**src/rtl/mem_access_ctrl.sv**
```systemverilog
// MEM-stage data-memory sequencer: req/ack access, pipeline stall/bubble, load-data latch,
// misalign/timeout faults. Optional stall performance counter: define MEM_STALL_COUNTER_EN.
module mem_access_ctrl #(
   parameter int TIMEOUT_CYCLES = 16,
   parameter int DATA_W         = 32
) (
   input  logic              clock,
   input  logic              reset,
   input  logic              ME_MemRead,
   input  logic              ME_MemWrite,
   input  logic [1:0]        ME_mem_size,
   input  logic [DATA_W-1:0] ME_Addr,
   input  logic [DATA_W-1:0] ME_Din,
   output logic              mem_req,
   output logic              mem_we,
   output logic [DATA_W-1:0] mem_addr,
   output logic [DATA_W-1:0] mem_wdata,
   input  logic              mem_ack,
   input  logic [DATA_W-1:0] mem_rdata,
   output logic [DATA_W-1:0] ME_Dout,
   output logic              pipe_stall,
   output logic              wb_bubble,
   output logic              access_fault,
   output logic [31:0]       stall_cycles,
   output logic [1:0]        state_dbg
);

   // state_dbg encoding: 0 = IDLE, 1 = BUSY, 2 = DONE.
   localparam logic [1:0] IDLE = 2'd0;
   localparam logic [1:0] BUSY = 2'd1;
   localparam logic [1:0] DONE = 2'd2;

   localparam logic [7:0] TMO_LAST = 8'(TIMEOUT_CYCLES - 1);

   logic [1:0] state;
   logic [7:0] wait_cnt;
   logic       access;
   logic       misaligned;

   assign access = ME_MemRead | ME_MemWrite;

   always_comb begin
      misaligned = 1'b0;
      case (ME_mem_size)
         2'd0:    misaligned = 1'b0;
         2'd1:    misaligned = ME_Addr[0];
         default: misaligned = |ME_Addr[1:0];
      endcase
   end

   // Handshake: mem_req is held high (with mem_we/mem_addr/mem_wdata stable) from the cycle
   // after the access is accepted until the cycle after mem_ack is seen or the access times
   // out; mem_ack is a single-cycle strobe and mem_rdata is only consumed together with it.
   assign pipe_stall = ((state == IDLE) && access) || (state == BUSY);
   assign wb_bubble  = pipe_stall;
   assign state_dbg  = state;

   always_ff @(posedge clock) begin
      if (reset) begin
         state        <= IDLE;
         wait_cnt     <= '0;
         mem_req      <= 1'b0;
         mem_we       <= 1'b0;
         mem_addr     <= '0;
         mem_wdata    <= '0;
         ME_Dout      <= '0;
         access_fault <= 1'b0;
      end else begin
         access_fault <= 1'b0;
         case (state)
            IDLE: begin
               if (access) begin
                  if (misaligned) begin
                     access_fault <= 1'b1;
                     ME_Dout      <= '0;
                     state        <= DONE;
                  end else begin
                     mem_req   <= 1'b1;
                     mem_we    <= ME_MemWrite;
                     mem_addr  <= ME_Addr;
                     mem_wdata <= ME_Din;
                     wait_cnt  <= '0;
                     state     <= BUSY;
                  end
               end
            end
            BUSY: begin
               if (mem_ack) begin
                  mem_req <= 1'b0;
                  if (!mem_we) ME_Dout <= mem_rdata;
                  state <= DONE;
               end else if (wait_cnt == TMO_LAST) begin
                  mem_req      <= 1'b0;
                  access_fault <= 1'b1;
                  ME_Dout      <= '0;
                  state        <= DONE;
               end else begin
                  wait_cnt <= wait_cnt + 8'd1;
               end
            end
            DONE:    state <= IDLE;
            default: state <= IDLE;
         endcase
      end
   end

`ifdef MEM_STALL_COUNTER_EN
   // Saturating count of every stalled clock since reset.
   always_ff @(posedge clock) begin
      if (reset)
         stall_cycles <= '0;
      else if (pipe_stall && (stall_cycles != 32'hFFFF_FFFF))
         stall_cycles <= stall_cycles + 32'd1;
   end
`else
   assign stall_cycles = 32'd0;
`endif

endmodule

```
**config.mk**
```make
export PLATFORM = asap7
export DESIGN_NAME = mem_access_ctrl
export DESIGN_NICKNAME = d
export VERILOG_FILES = /design/src/rtl/mem_access_ctrl.sv
export SDC_FILE = /design/constraint.sdc
export NUM_CORES = 1
export LEC_CHECK = 0
export BUFFER_PORTS_ARGS = -buffer_cell BUFx2_ASAP7_75t_R
export CORE_MARGIN = 0.75
export CORE_UTILIZATION = 35
export CORNER = BC
export DETAILED_ROUTE_END_ITERATION = 10
export GPL_TIMING_DRIVEN = 0
export PLACE_DENSITY = 0.64
export SYNTH_ARGS = -nofsm -noshare
export SYNTH_HDL_FRONTEND = slang
export SYNTH_SLANG_ARGS = --single-unit
```
**constraint.sdc**
```tcl
# times in ps, capacitances in fF
create_clock -name clock -period 226 [get_ports clock]
set_clock_uncertainty 10 [all_clocks]
set_input_delay 22.6 -clock clock [delete_from_list [all_inputs] [get_ports clock]]
set_output_delay 22.6 -clock clock [all_outputs]
set_load 2 [all_outputs]
```
==> results of run 1 <==
==> cell type report <==
cell class,count,area [sq um]
well taps,106,3.09
flip-flops and latches,109,31.8
multi-input cells,285,29.1
inverters,145,6.34
repair buffers,412,30.1
plain buffers,72,6.23
clock inverters,3,0.554
clock buffers,12,2.03
tie cells,32,1.40
fillers,1098,95.7
==> final timing paths <==
| path | startpoint | end | cells after the start |
|---|---|---|---|
| setup / recovery | wait_cnt[0] | ME_Dout[16] | 7 |
| hold reg to reg | state_dbg[1] | access_fault | 1 |
| hold / removal | ME_Addr[16] | mem_addr[16] | 4 |
| setup reg to reg | wait_cnt[0] | ME_Dout[16] | 7 |
==> where the power goes <==
part	internal, mW	leakage (nW)	switching (mW)	total, mW
Clock	0.257	2.12	0.268	0.525
Combinational	0.280	48.8	0.245	0.525
Sequential	0.802	17.8	0.0381	0.841
Total	1.34	68.7	0.551	1.89
==> worst max-delay path, cell delays in order, from the launching register on <==
cell and delay [ps]:
DFFHQNx1_ASAP7_75t_R 41, OR4x1_ASAP7_75t_R 31, OR4x2_ASAP7_75t_R 32, AO221x1_ASAP7_75t_R 25
BUFx6f_ASAP7_75t_R 18, BUFx6f_ASAP7_75t_R 16, OR4x1_ASAP7_75t_R 26, OAI21x1_ASAP7_75t_R 7
==> repair_timing <==
item | in CTS | in global routing
setup buffers | 5 | 1
hold endpoints to repair | 101 | 5
hold buffers | 196 | 5
pin swaps | 2 | 0
resized for setup | 1 | 2
endpoints found under the setup margin | 32 | 37
==> metal layers <==
| metal | GRT usage | vias up |
|---|---|---|
| M5 | 0.0276 | 0 |
| M6 | 0 | 0 |
| M2 | 0.216 | 3440 |
| M4 | 0.0328 | 109 |
| M1 | - | 2782 |
| M3 | 0.168 | 453 |
| M7 | 0 | - |
==> metrics by stage <==
stage	worst slack [ps]	instance area [sq um]	cells	util
final	5.85	111	1176	0.536
after global placement	-23.7	92.9	954	0.450
after detailed placement	-23.3	92.9	954	0.450
after global routing	0.562	111	1176	0.536
after floorplan	-9.17	74.8	643	-
after CTS	1.48	110	1170	0.534
==> cells by family after synthesis <==
kind of cell / Yosys count
other: 1
XOR/XNOR: 1
AND/OR/NAND/NOR: 165
buffers and inverters: 217
AO/OA/AOI/OAI: 119
flip-flops: 109
==> state kept, by name, summed over array words and instances (netlist names) <==
name / count
ME_Dout: 32
access_fault: 1
mem_addr: 32
mem_req: 1
mem_wdata: 32
mem_we: 1
state_dbg: 2
wait_cnt: 8
==> placed cells by master (no fill, tap or decap), types with 2 or more instances in the layout <==
cell,count
OR2x2_ASAP7_75t_R,35
AO32x1_ASAP7_75t_R,4
BUFx3_ASAP7_75t_R,6
AO21x1_ASAP7_75t_R,9
AND3x1_ASAP7_75t_R,8
NAND2x1_ASAP7_75t_R,70
BUFx2_ASAP7_75t_R,471
OR4x1_ASAP7_75t_R,34
OR3x1_ASAP7_75t_R,4
OA211x2_ASAP7_75t_R,65
INVx1_ASAP7_75t_R,145
INVx6_ASAP7_75t_R,2
TIELOx1_ASAP7_75t_R,32
BUFx6f_ASAP7_75t_R,3
BUFx24_ASAP7_75t_R,2
OR3x4_ASAP7_75t_R,2
DFFHQNx2_ASAP7_75t_R,2
OAI21x1_ASAP7_75t_R,35
BUFx12f_ASAP7_75t_R,4
DFFHQNx1_ASAP7_75t_R,107
AND2x2_ASAP7_75t_R,4
BUFx4_ASAP7_75t_R,9
NOR2x1_ASAP7_75t_R,4
==> reports/qor.log, run 1 <==
[run_status] status completed
[sta] portion of the clock cycle consumed by the worst path in the final layout 0.974
[global_route] largest net degree at the start of global routing 19
[cts] deepest level of the CTS H-tree 3
[global_route] final global-route overflow total 0
[power] maximum VDD drop 6310 uV
[yosys] simple-gate share of the synthesized area 0.206
[sta] Final Slew Violations 0
[placement] quantity of I/O buffers inserted on ports 205
[sta] Post-Route Hold Slack 2.85 ps
[routing] detailed-route wire length 1900 microns
[die] Placeable Area 206 sq um
[power] power density normalized to cell area 17,100 nW/um^2
[yosys] Area contributors post-synth DFFHQNx1_ASAP7_75t_R (43%), OA211x2_ASAP7_75t_R (10%), INVx1_ASAP7_75t_R (8.6%)
[finish] total number of nets in the final design 1,169
[yosys] FF+latch count, synth 109
[yosys] part of the Yosys area used for sequential elements 0.433
[yosys] fraction of synthesized cell area in xor and xnor cells 0.00219
[routing] detailed-routed wire length on M4 198 microns
[yosys] biggest area consumer among synthesized cells DFFHQNx1_ASAP7_75t_R
[finish] antenna fix cells 0
[routing] initial detailed-routing violation count 178
[die] FP Rows 53
[finish] fraction of layout instances using a drive strength above 1 0.574
[power] overall power of the completed layout 1.89 mW
[placement] gp weighted congestion 0.529
[yosys] share of synthesized cell area in full adder, half adder and majority cells 0
[finish] synthesis-to-finish area growth 50.9%
[power] Static Leakage 68.7 nW
[global_route] vias in the first global route 6,513
[yosys] number of warnings printed during yosys synthesis 1
[yosys] Post-Synthesis Cell Area 73.4 sq um
[setup_path] crit path kind flop to flop
[global_route] global-route wire length before repair 3110 microns
[routing] final routed wire length divided by cell count 1.62 microns
[die] effective utilization at floorplan 0.356
[yosys] number of distinct library cell variants in the gate-level netlist after synthesis 28
[cts] TritonCTS clock tree done
[sta] f_max 4540 MHz
[setup_path] crit start category flop
[sta] Relative slew margins 0.856
[routing] DRC violations left 0
[yosys] combinational family with the most area after synthesis simple AND/OR/NAND/NOR gates
[yosys] leading cell types by count after synthesis INVx1_ASAP7_75t_R (145), DFFHQNx1_ASAP7_75t_R (109), NAND2x1_ASAP7_75t_R (70)
[routing] average via count per standard cell 5.77
[die] Die Ht 16.0 microns
[routing] top routing layer in use M5
[yosys] top_reg_cell synth DFFHQNx1_ASAP7_75t_R
[yosys] most instantiated library cell after synthesis INVx1_ASAP7_75t_R
[yosys] share of Yosys cell area claimed by the top area cell type 0.433
[sta] hold violation count in the final report 0
[routing] M2 Wirelength 793 microns
[cts] CTS Buffer Depth 2
[cts] clock latency on the worst-skew pair 50 ps
[routing] vias after detailed routing 6,784
[die] Horiz. Die Dim 16.0 microns
[sta] sum of negative setup slack 0 ps
[yosys] area fraction in compound gates after synthesis 0.188
[sta] setup repair after global routing missed its margin no
[cts] number of buffers added by the clock tree synthesis step 9
[routing] 1st-pass router iterations 4
[setup_path] maximum fanout along the worst path 10
[sta] worst slew pin tran 46.0 ps
[setup_path] CP Data Arrival Time 251 ps
[yosys] synthesized netlist cell count 612
[cts] Clk Tree Root Cell BUFx4_ASAP7_75t_R
[sta] time the final worst path needs with I/O delays and setup 220 ps
[die] Ports 238
[yosys] proportion of synthesized flip-flops having asynchronous set or reset 0
[yosys] Synth Area per Inst 0.120 sq um
[sta] final count of negative-setup-slack endpoints 0
[setup_path] worst reg2reg setup slack 6 ps
[worst_hold_path] worst hold-check path type input port to flop
[routing] wire length on M3 841 microns
[setup_path] endpoint required time on the critical path 257 ps
[placement] detailed-placement wirelength estimate 1310 microns
[setup_path] kind of end point of the critical path flop
[flow_run] total of max-cap violations 0
[global_route] Total Routing Usage GR 0.0906
[routing] residual antenna-violating net count after detailed routing 0
[die] die area 255 sq um
[cts] sinks on the clock net 109
[cts] clock transition at the registers of the reported paths 26 ps
No activity file was read; power rests on OpenSTA's default activity.
==> inputs of run 2 (changes only) <==
--- a/config.mk
+++ b/config.mk
@@ -6,12 +6,13 @@
 export NUM_CORES = 1
 export LEC_CHECK = 0
 export BUFFER_PORTS_ARGS = -buffer_cell BUFx2_ASAP7_75t_R
+export CAP_MARGIN = 25
 export CORE_MARGIN = 0.75
-export CORE_UTILIZATION = 35
+export CORE_UTILIZATION = 24
 export CORNER = BC
 export DETAILED_ROUTE_END_ITERATION = 10
 export GPL_TIMING_DRIVEN = 0
-export PLACE_DENSITY = 0.64
+export PLACE_DENSITY = 0.48
 export SYNTH_ARGS = -nofsm -noshare
 export SYNTH_HDL_FRONTEND = slang
 export SYNTH_SLANG_ARGS = --single-unit
==> run 2 against run 1 <==
Net effect:
- global-route usage down 2.3 points
- cell area up 4.1%
- first-iteration DRC count down 26%
- cell count up 6.5%
- routed wire length up 5.9%
- setup slack worse by 1.6 ps
- largest power group unchanged
- largest cell class unchanged
- via count up 1.8%
- register-to-register slack worse by 2 ps
- flip-flop and latch count unchanged
- critical path depth unchanged
- highest routed layer unchanged
- critical path type unchanged
==> reports/qor.log, run 2 (synthesized netlist as in run 1, its figures left out) <==
[placement] gp weighted congestion 0.544 [was 0.529]
[sta] portion of the clock cycle consumed by the worst path in the final layout 0.981 [was 0.974]
[sta] hold violation count in the final report 0 [unchanged]
[finish] leading registers by flop count ME_Dout x32, mem_addr x32, mem_wdata x32 [unchanged]
[die] Horiz. Die Dim 19.0 microns [was 16.0 microns]
[global_route] global-route wire length before repair 3170 microns [was 3110 microns]
[routing] 1st-pass router iterations 3 [was 4]
[routing] average via count per standard cell 5.51 [was 5.77]
[sta] Relative slew margins 0.862 [was 0.856]
[die] Die Ht 19.0 microns [was 16.0 microns]
[sta] Final Slew Violations 0 [unchanged]
[routing] initial detailed-routing violation count 131 [was 178]
[setup_path] crit path kind flop to flop [unchanged]
[routing] final routed wire length divided by cell count 1.61 microns [was 1.62 microns]
[setup_path] crit start category flop [unchanged]
[finish] total number of nets in the final design 1,223 [was 1,169]
[die] Ports 238 [unchanged]
[die] FP Rows 64 [was 53]
[sta] Post-Route Hold Slack 2.33 ps [was 2.85 ps]
[finish] core utilization of the finished layout 0.382 [was 0.536]
[finish] summed area of non-filler cells in the final layout 115 sq um [was 111 sq um]
[finish] fraction of layout instances using a drive strength above 1 0.595 [was 0.574]
[global_route] Total Routing Usage GR 0.0672 [was 0.0906]
[power] Static Leakage 70.6 nW [was 68.7 nW]
[routing] DRC violations left 0 [unchanged]
[setup_path] CP Data Arrival Time 255 ps [was 251 ps]
[power] maximum VDD drop 3140 uV [was 6310 uV]
[routing] vias after detailed routing 6,908 [was 6,784]
[sta] time the final worst path needs with I/O delays and setup 222 ps [was 220 ps]
[setup_path] maximum fanout along the worst path 10 [unchanged]
[finish] synthesis-to-finish area growth 57.0% [was 50.9%]
[sta] setup repair after global routing missed its margin yes [was no]
[placement] quantity of I/O buffers inserted on ports 205 [unchanged]
[placement] placed cell area 93.5 sq um [was 92.9 sq um]
[power] power density normalized to cell area 15,800 nW/um^2 [was 17,100 nW/um^2]
[die] effective utilization at floorplan 0.243 [was 0.356]
[cts] Clk Tree Root Cell BUFx4_ASAP7_75t_R [unchanged]
[placement] detailed-placement wirelength estimate 1430 microns [was 1310 microns]
[global_route] vias in the first global route 6,572 [was 6,513]
[finish] antenna fix cells 0 [unchanged]
[cts] deepest level of the CTS H-tree 3 [unchanged]
[routing] residual antenna-violating net count after detailed routing 0 [unchanged]
[finish] most frequent cells in the layout BUFx2_ASAP7_75t_R (521), INVx1_ASAP7_75t_R (145), DFFHQNx1_ASAP7_75t_R (107) [was BUFx2_ASAP7_75t_R (471), INVx1_ASAP7_75t_R (145), DFFHQNx1_ASAP7_75t_R (107)]
[cts] number of buffers added by the clock tree synthesis step 9 [unchanged]
[cts] clock latency on the worst-skew pair 52 ps [was 50 ps]
[run_status] status completed [unchanged]
[placement] Setup WS pre-CTS -22.9 ps [was -23.3 ps]
[cts] TritonCTS clock tree done [unchanged]
[cts] clock transition at the registers of the reported paths 27 ps [was 26 ps]
[sta] final worst-path setup slack 4.23 ps [was 5.85 ps]
[setup_path] endpoint required time on the critical path 259 ps [was 257 ps]
[routing] detailed-route wire length 2020 microns [was 1900 microns]
[global_route] final global-route overflow total 0 [unchanged]
[die] Placeable Area 301 sq um [was 206 sq um]
[die] die area 360 sq um [was 255 sq um]
[sta] f_max 4510 MHz [was 4540 MHz]
[sta] final count of negative-setup-slack endpoints 0 [unchanged]
[cts] CTS Buffer Depth 2 [unchanged]
[flow_run] total of max-cap violations 0 [unchanged]
[global_route] largest net degree at the start of global routing 21 [was 19]
[cts] sinks on the clock net 109 [unchanged]
[finish] number of fill cells in the layout 1,566 [was 1,098]
[finish] commonest non-fill, non-tap cell in the layout BUFx2_ASAP7_75t_R [unchanged]
[worst_hold_path] worst hold-check path type input port to flop [unchanged]
[power] overall power of the completed layout 1.82 mW [was 1.89 mW]
[sta] worst slew pin tran 44.2 ps [was 46.0 ps]
[setup_path] kind of end point of the critical path flop [unchanged]
==> run 2: routing by layer <==
layer	wire (microns)	GRT usage
M7	0	0
M6	0	0
M5	67	0.0198
M4	210	0.0282
M3	836	0.116
M2	902	0.167
==> run 2: worst paths after layout <==
path,from,cells after the start,slack (ps),endpoint
worst min-delay path,mem_rdata[10],6,2,ME_Dout[10]
worst max-delay path,wait_cnt[2],7,4,ME_Dout[15]
worst max register to register,wait_cnt[2],7,4,ME_Dout[15]
worst min register to register,ME_Dout[29],2,39,ME_Dout[29]
==> run 2: layout make-up <==
cell class	count	area, sq um	share of cell area
Buffer	72	6.25	0.0543
Clock buffer	9	0.919	0.00798
Clock inverter	7	1.41	0.0123
Inverter	145	6.34	0.0551
Multi-Input combinational cell	285	29.2	0.253
Sequential cell	109	31.8	0.276
Tap cell	128	3.73	0.0324
Tie cell	32	1.40	0.0122
Timing Repair Buffer	466	34.1	0.296
==> run 2: report_power, final <==
part	internal [mW]	switching, mW	total [mW]	leakage [nW]
logic	0.303	0.252	0.555	51.5
clock network	0.128	0.297	0.425	1.33
registers	0.803	0.0381	0.841	17.8
==> run 2: metrics by stage <==
step	TNS (ps)	cells
3_5_place_dp	-660	976
6_report	0	1253
5_1_grt	-11.8	1253
3_3_place_gp	-687	976
2_1_floorplan	-256	643
4_1_cts	0	1198
==> run 2: timing repair <==
item                       4_1_cts  5_1_grt
gates resized for setup          1        5
hold endpoints to repair       101       43
pin swaps                        2        0
gates cloned                     0        0
hold buffers                   201       52
setup buffers                    5        3
setup endpoints to repair       32       74
==> run 2: worst max-delay path, stage by stage, from the launching register on <==
cell	delay [ps]
DFFHQNx1_ASAP7_75t_R	43
OR4x1_ASAP7_75t_R	29
OR4x2_ASAP7_75t_R	32
AO221x1_ASAP7_75t_R	25
BUFx6f_ASAP7_75t_R	17
BUFx6f_ASAP7_75t_R	17
OR4x1_ASAP7_75t_R	27
OAI21x1_ASAP7_75t_R	7
==> inputs of run 3 (changes only) <==
--- a/config.mk
+++ b/config.mk
@@ -12,7 +12,7 @@
 export CORNER = BC
 export DETAILED_ROUTE_END_ITERATION = 10
 export GPL_TIMING_DRIVEN = 0
-export PLACE_DENSITY = 0.48
+export PLACE_DENSITY = 0.47
 export SYNTH_ARGS = -nofsm -noshare
 export SYNTH_HDL_FRONTEND = slang
 export SYNTH_SLANG_ARGS = --single-unit
==> constraint.sdc (replaced) <==
# times in ps, capacitances in fF
create_clock -name clock -period 205 [get_ports clock]
set_clock_uncertainty 10 [all_clocks]
set_input_delay 20.5 -clock clock [delete_from_list [all_inputs] [get_ports clock]]
set_output_delay 20.5 -clock clock [all_outputs]
set_load 2 [all_outputs]
==> run 3 against run 2 <==
Net effect:
- first-iteration DRC count decreased by 11%
- setup slack lost 25 ps
- die area is the same
- fmax down 1.6%
- utilization is 1.3 points higher
- largest power group unchanged
- combinational power grew 17%
- clock power grew 11%
- register-to-register slack lost 25 ps
- routed wire length grew 3.5%
- global-route usage hardly changed
- cell count is 3.5% higher
- the run now ends with negative setup slack unresolved
- clock-buffer cell count grew 1
==> reports/qor.log, run 3 (synthesized netlist as in run 1, its figures left out) <==
[finish] leading registers by flop count ME_Dout x32, mem_addr x32, mem_wdata x32 [unchanged]
[placement] gp weighted congestion 0.545 [was 0.544]
[routing] 1st-pass router iterations 3 [unchanged]
[setup_path] endpoint required time on the critical path 238 ps [was 259 ps]
[finish] commonest non-fill, non-tap cell in the layout BUFx2_ASAP7_75t_R [unchanged]
[cts] deepest level of the CTS H-tree 3 [unchanged]
[die] Die Ht 19.0 microns [unchanged]
[routing] vias after detailed routing 7,029 [was 6,908]
[global_route] final global-route overflow total 0 [unchanged]
[routing] residual antenna-violating net count after detailed routing 0 [unchanged]
[sta] Post-Route Hold Slack 1.30 ps [was 2.33 ps]
[finish] total number of nets in the final design 1,267 [was 1,223]
[cts] number of buffers added by the clock tree synthesis step 9 [unchanged]
[placement] placed cells 976 [unchanged]
[routing] final routed wire length divided by cell count 1.61 microns [about the same]
[global_route] vias in the first global route 6,604 [was 6,572]
[routing] detailed-route wire length 2090 microns [was 2020 microns]
[power] overall power of the completed layout 2.05 mW [was 1.82 mW]
[power] power density normalized to cell area 17,200 nW/um^2 [was 15,800 nW/um^2]
[setup_path] worst reg2reg setup slack -20 ps [was 4 ps]
[die] effective utilization at floorplan 0.243 [unchanged]
[setup_path] crit path kind flop to flop [unchanged]
[die] Ports 238 [unchanged]
[sta] worst slew pin tran 43.4 ps [was 44.2 ps]
[routing] DRC violations left 0 [unchanged]
[cts] clock transition at the registers of the reported paths 26 ps [was 27 ps]
[placement] quantity of I/O buffers inserted on ports 205 [unchanged]
[finish] synthesis-to-finish area growth 62.2% [was 57.0%]
[finish] most frequent cells in the layout BUFx2_ASAP7_75t_R (547), INVx1_ASAP7_75t_R (143), DFFHQNx1_ASAP7_75t_R (107) [was BUFx2_ASAP7_75t_R (521), INVx1_ASAP7_75t_R (145), DFFHQNx1_ASAP7_75t_R (107)]
[die] Horiz. Die Dim 19.0 microns [unchanged]
[global_route] largest net degree at the start of global routing 21 [unchanged]
[finish] fraction of layout instances using a drive strength above 1 0.614 [was 0.595]
[routing] initial detailed-routing violation count 116 [was 131]
[power] Static Leakage 74.1 nW [was 70.6 nW]
[placement] detailed-placement wirelength estimate 1450 microns [was 1430 microns]
[cts] clock latency on the worst-skew pair 52 ps [about the same]
[cts] CTS Buffer Depth 2 [unchanged]
[cts] TritonCTS clock tree done [unchanged]
[worst_hold_path] worst hold-check path type input port to flop [unchanged]
[sta] hold violation count in the final report 0 [unchanged]
[die] Placeable Area 301 sq um [unchanged]
[sta] final worst-path setup slack -20.4 ps [was 4.23 ps]
[sta] f_max 4440 MHz [was 4510 MHz]
[setup_path] maximum fanout along the worst path 10 [unchanged]
[sta] final count of negative-setup-slack endpoints 35 [was 0]
[sta] setup repair after global routing missed its margin yes [unchanged]
[global_route] Total Routing Usage GR 0.0671 [was 0.0672]
[die] FP Rows 64 [unchanged]
[finish] antenna fix cells 0 [unchanged]
[finish] Final Instance Count excl. Fillers 1,297 [was 1,253]
[setup_path] kind of end point of the critical path flop [unchanged]
[global_route] global-route wire length before repair 3170 microns [about the same]
[sta] Final Slew Violations 0 [unchanged]
[placement] Setup WS pre-CTS -46.1 ps [was -22.9 ps]
[power] maximum VDD drop 4040 uV [was 3140 uV]
[setup_path] crit start category flop [unchanged]
[cts] sinks on the clock net 109 [unchanged]
[run_status] status finished with violations [was completed]
[sta] portion of the clock cycle consumed by the worst path in the final layout 1.10 [was 0.981]
[routing] average via count per standard cell 5.42 [was 5.51]
[cts] Clk Tree Root Cell BUFx4_ASAP7_75t_R [unchanged]
[run_status] violated checks negative setup slack
[flow_run] total of max-cap violations 0 [unchanged]
[die] die area 360 sq um [unchanged]
[sta] Relative slew margins 0.864 [was 0.862]
[sta] time the final worst path needs with I/O delays and setup 225 ps [was 222 ps]
[finish] core utilization of the finished layout 0.395 [was 0.382]
[setup_path] CP Data Arrival Time 259 ps [was 255 ps]
-- run 3: report_power, final --
group / total, mW / switching (mW) / internal (mW)
Sequential: 0.927 / 0.0415 / 0.885
Combinational: 0.647 / 0.288 / 0.358
Clock: 0.473 / 0.323 / 0.151
Total: 2.05 / 0.653 / 1.39
-- run 3: final timing paths --
kind,start,end,cells past startpoint
setup / recovery,wait_cnt[2],ME_Dout[18],7
setup reg to reg,wait_cnt[2],ME_Dout[18],7
hold reg to reg,ME_Dout[28],ME_Dout[28],2
hold / removal,reset,wait_cnt[3],5
-- run 3: metal layers --
layer  share of wire  wire length [microns]  GRT usage
M7                 0                      0          0
M2              0.43                    907      0.165
M6                 0                      0          0
M3              0.43                    892      0.115
M5             0.036                     75     0.0214
M4              0.10                    211     0.0293
-- run 3: through the flow --
stage,instance area [sq um],setup TNS (ps)
after global routing,119,-771
final,119,-555
after CTS,112,-586
after global placement,93.6,-2261
after detailed placement,93.6,-2213
after floorplan,74.9,-928
-- run 3: timing repair --
action                                 in CTS  in global routing
resized for setup                          15                 16
endpoints found under the hold margin     101                 69
pin swaps                                   4                  2
hold buffers                              202                 89
setup endpoints to repair                  97                 84
setup buffers                              10                  7
-- run 3: final cells by class --
class                      instances  area [sq um]
buffer                            70          6.47
clock buffer                      10          1.04
clock inverter                     6          1.09
fill                            1563           182
inverter                         145          6.39
multi-input combinational        285          29.4
sequential                       109          31.8
tap                              128          3.73
tie                               32          1.40
timing repair buffer             512          37.7
-- run 3: critical path, cell delays in order, from the launching register on --
cell	delay (ps)
DFFHQNx1_ASAP7_75t_R	46
OR4x1_ASAP7_75t_R	30
OR4x2_ASAP7_75t_R	33
AO221x1_ASAP7_75t_R	24
BUFx6f_ASAP7_75t_R	17
BUFx6f_ASAP7_75t_R	17
OR4x1_ASAP7_75t_R	27
OAI21x1_ASAP7_75t_R	7
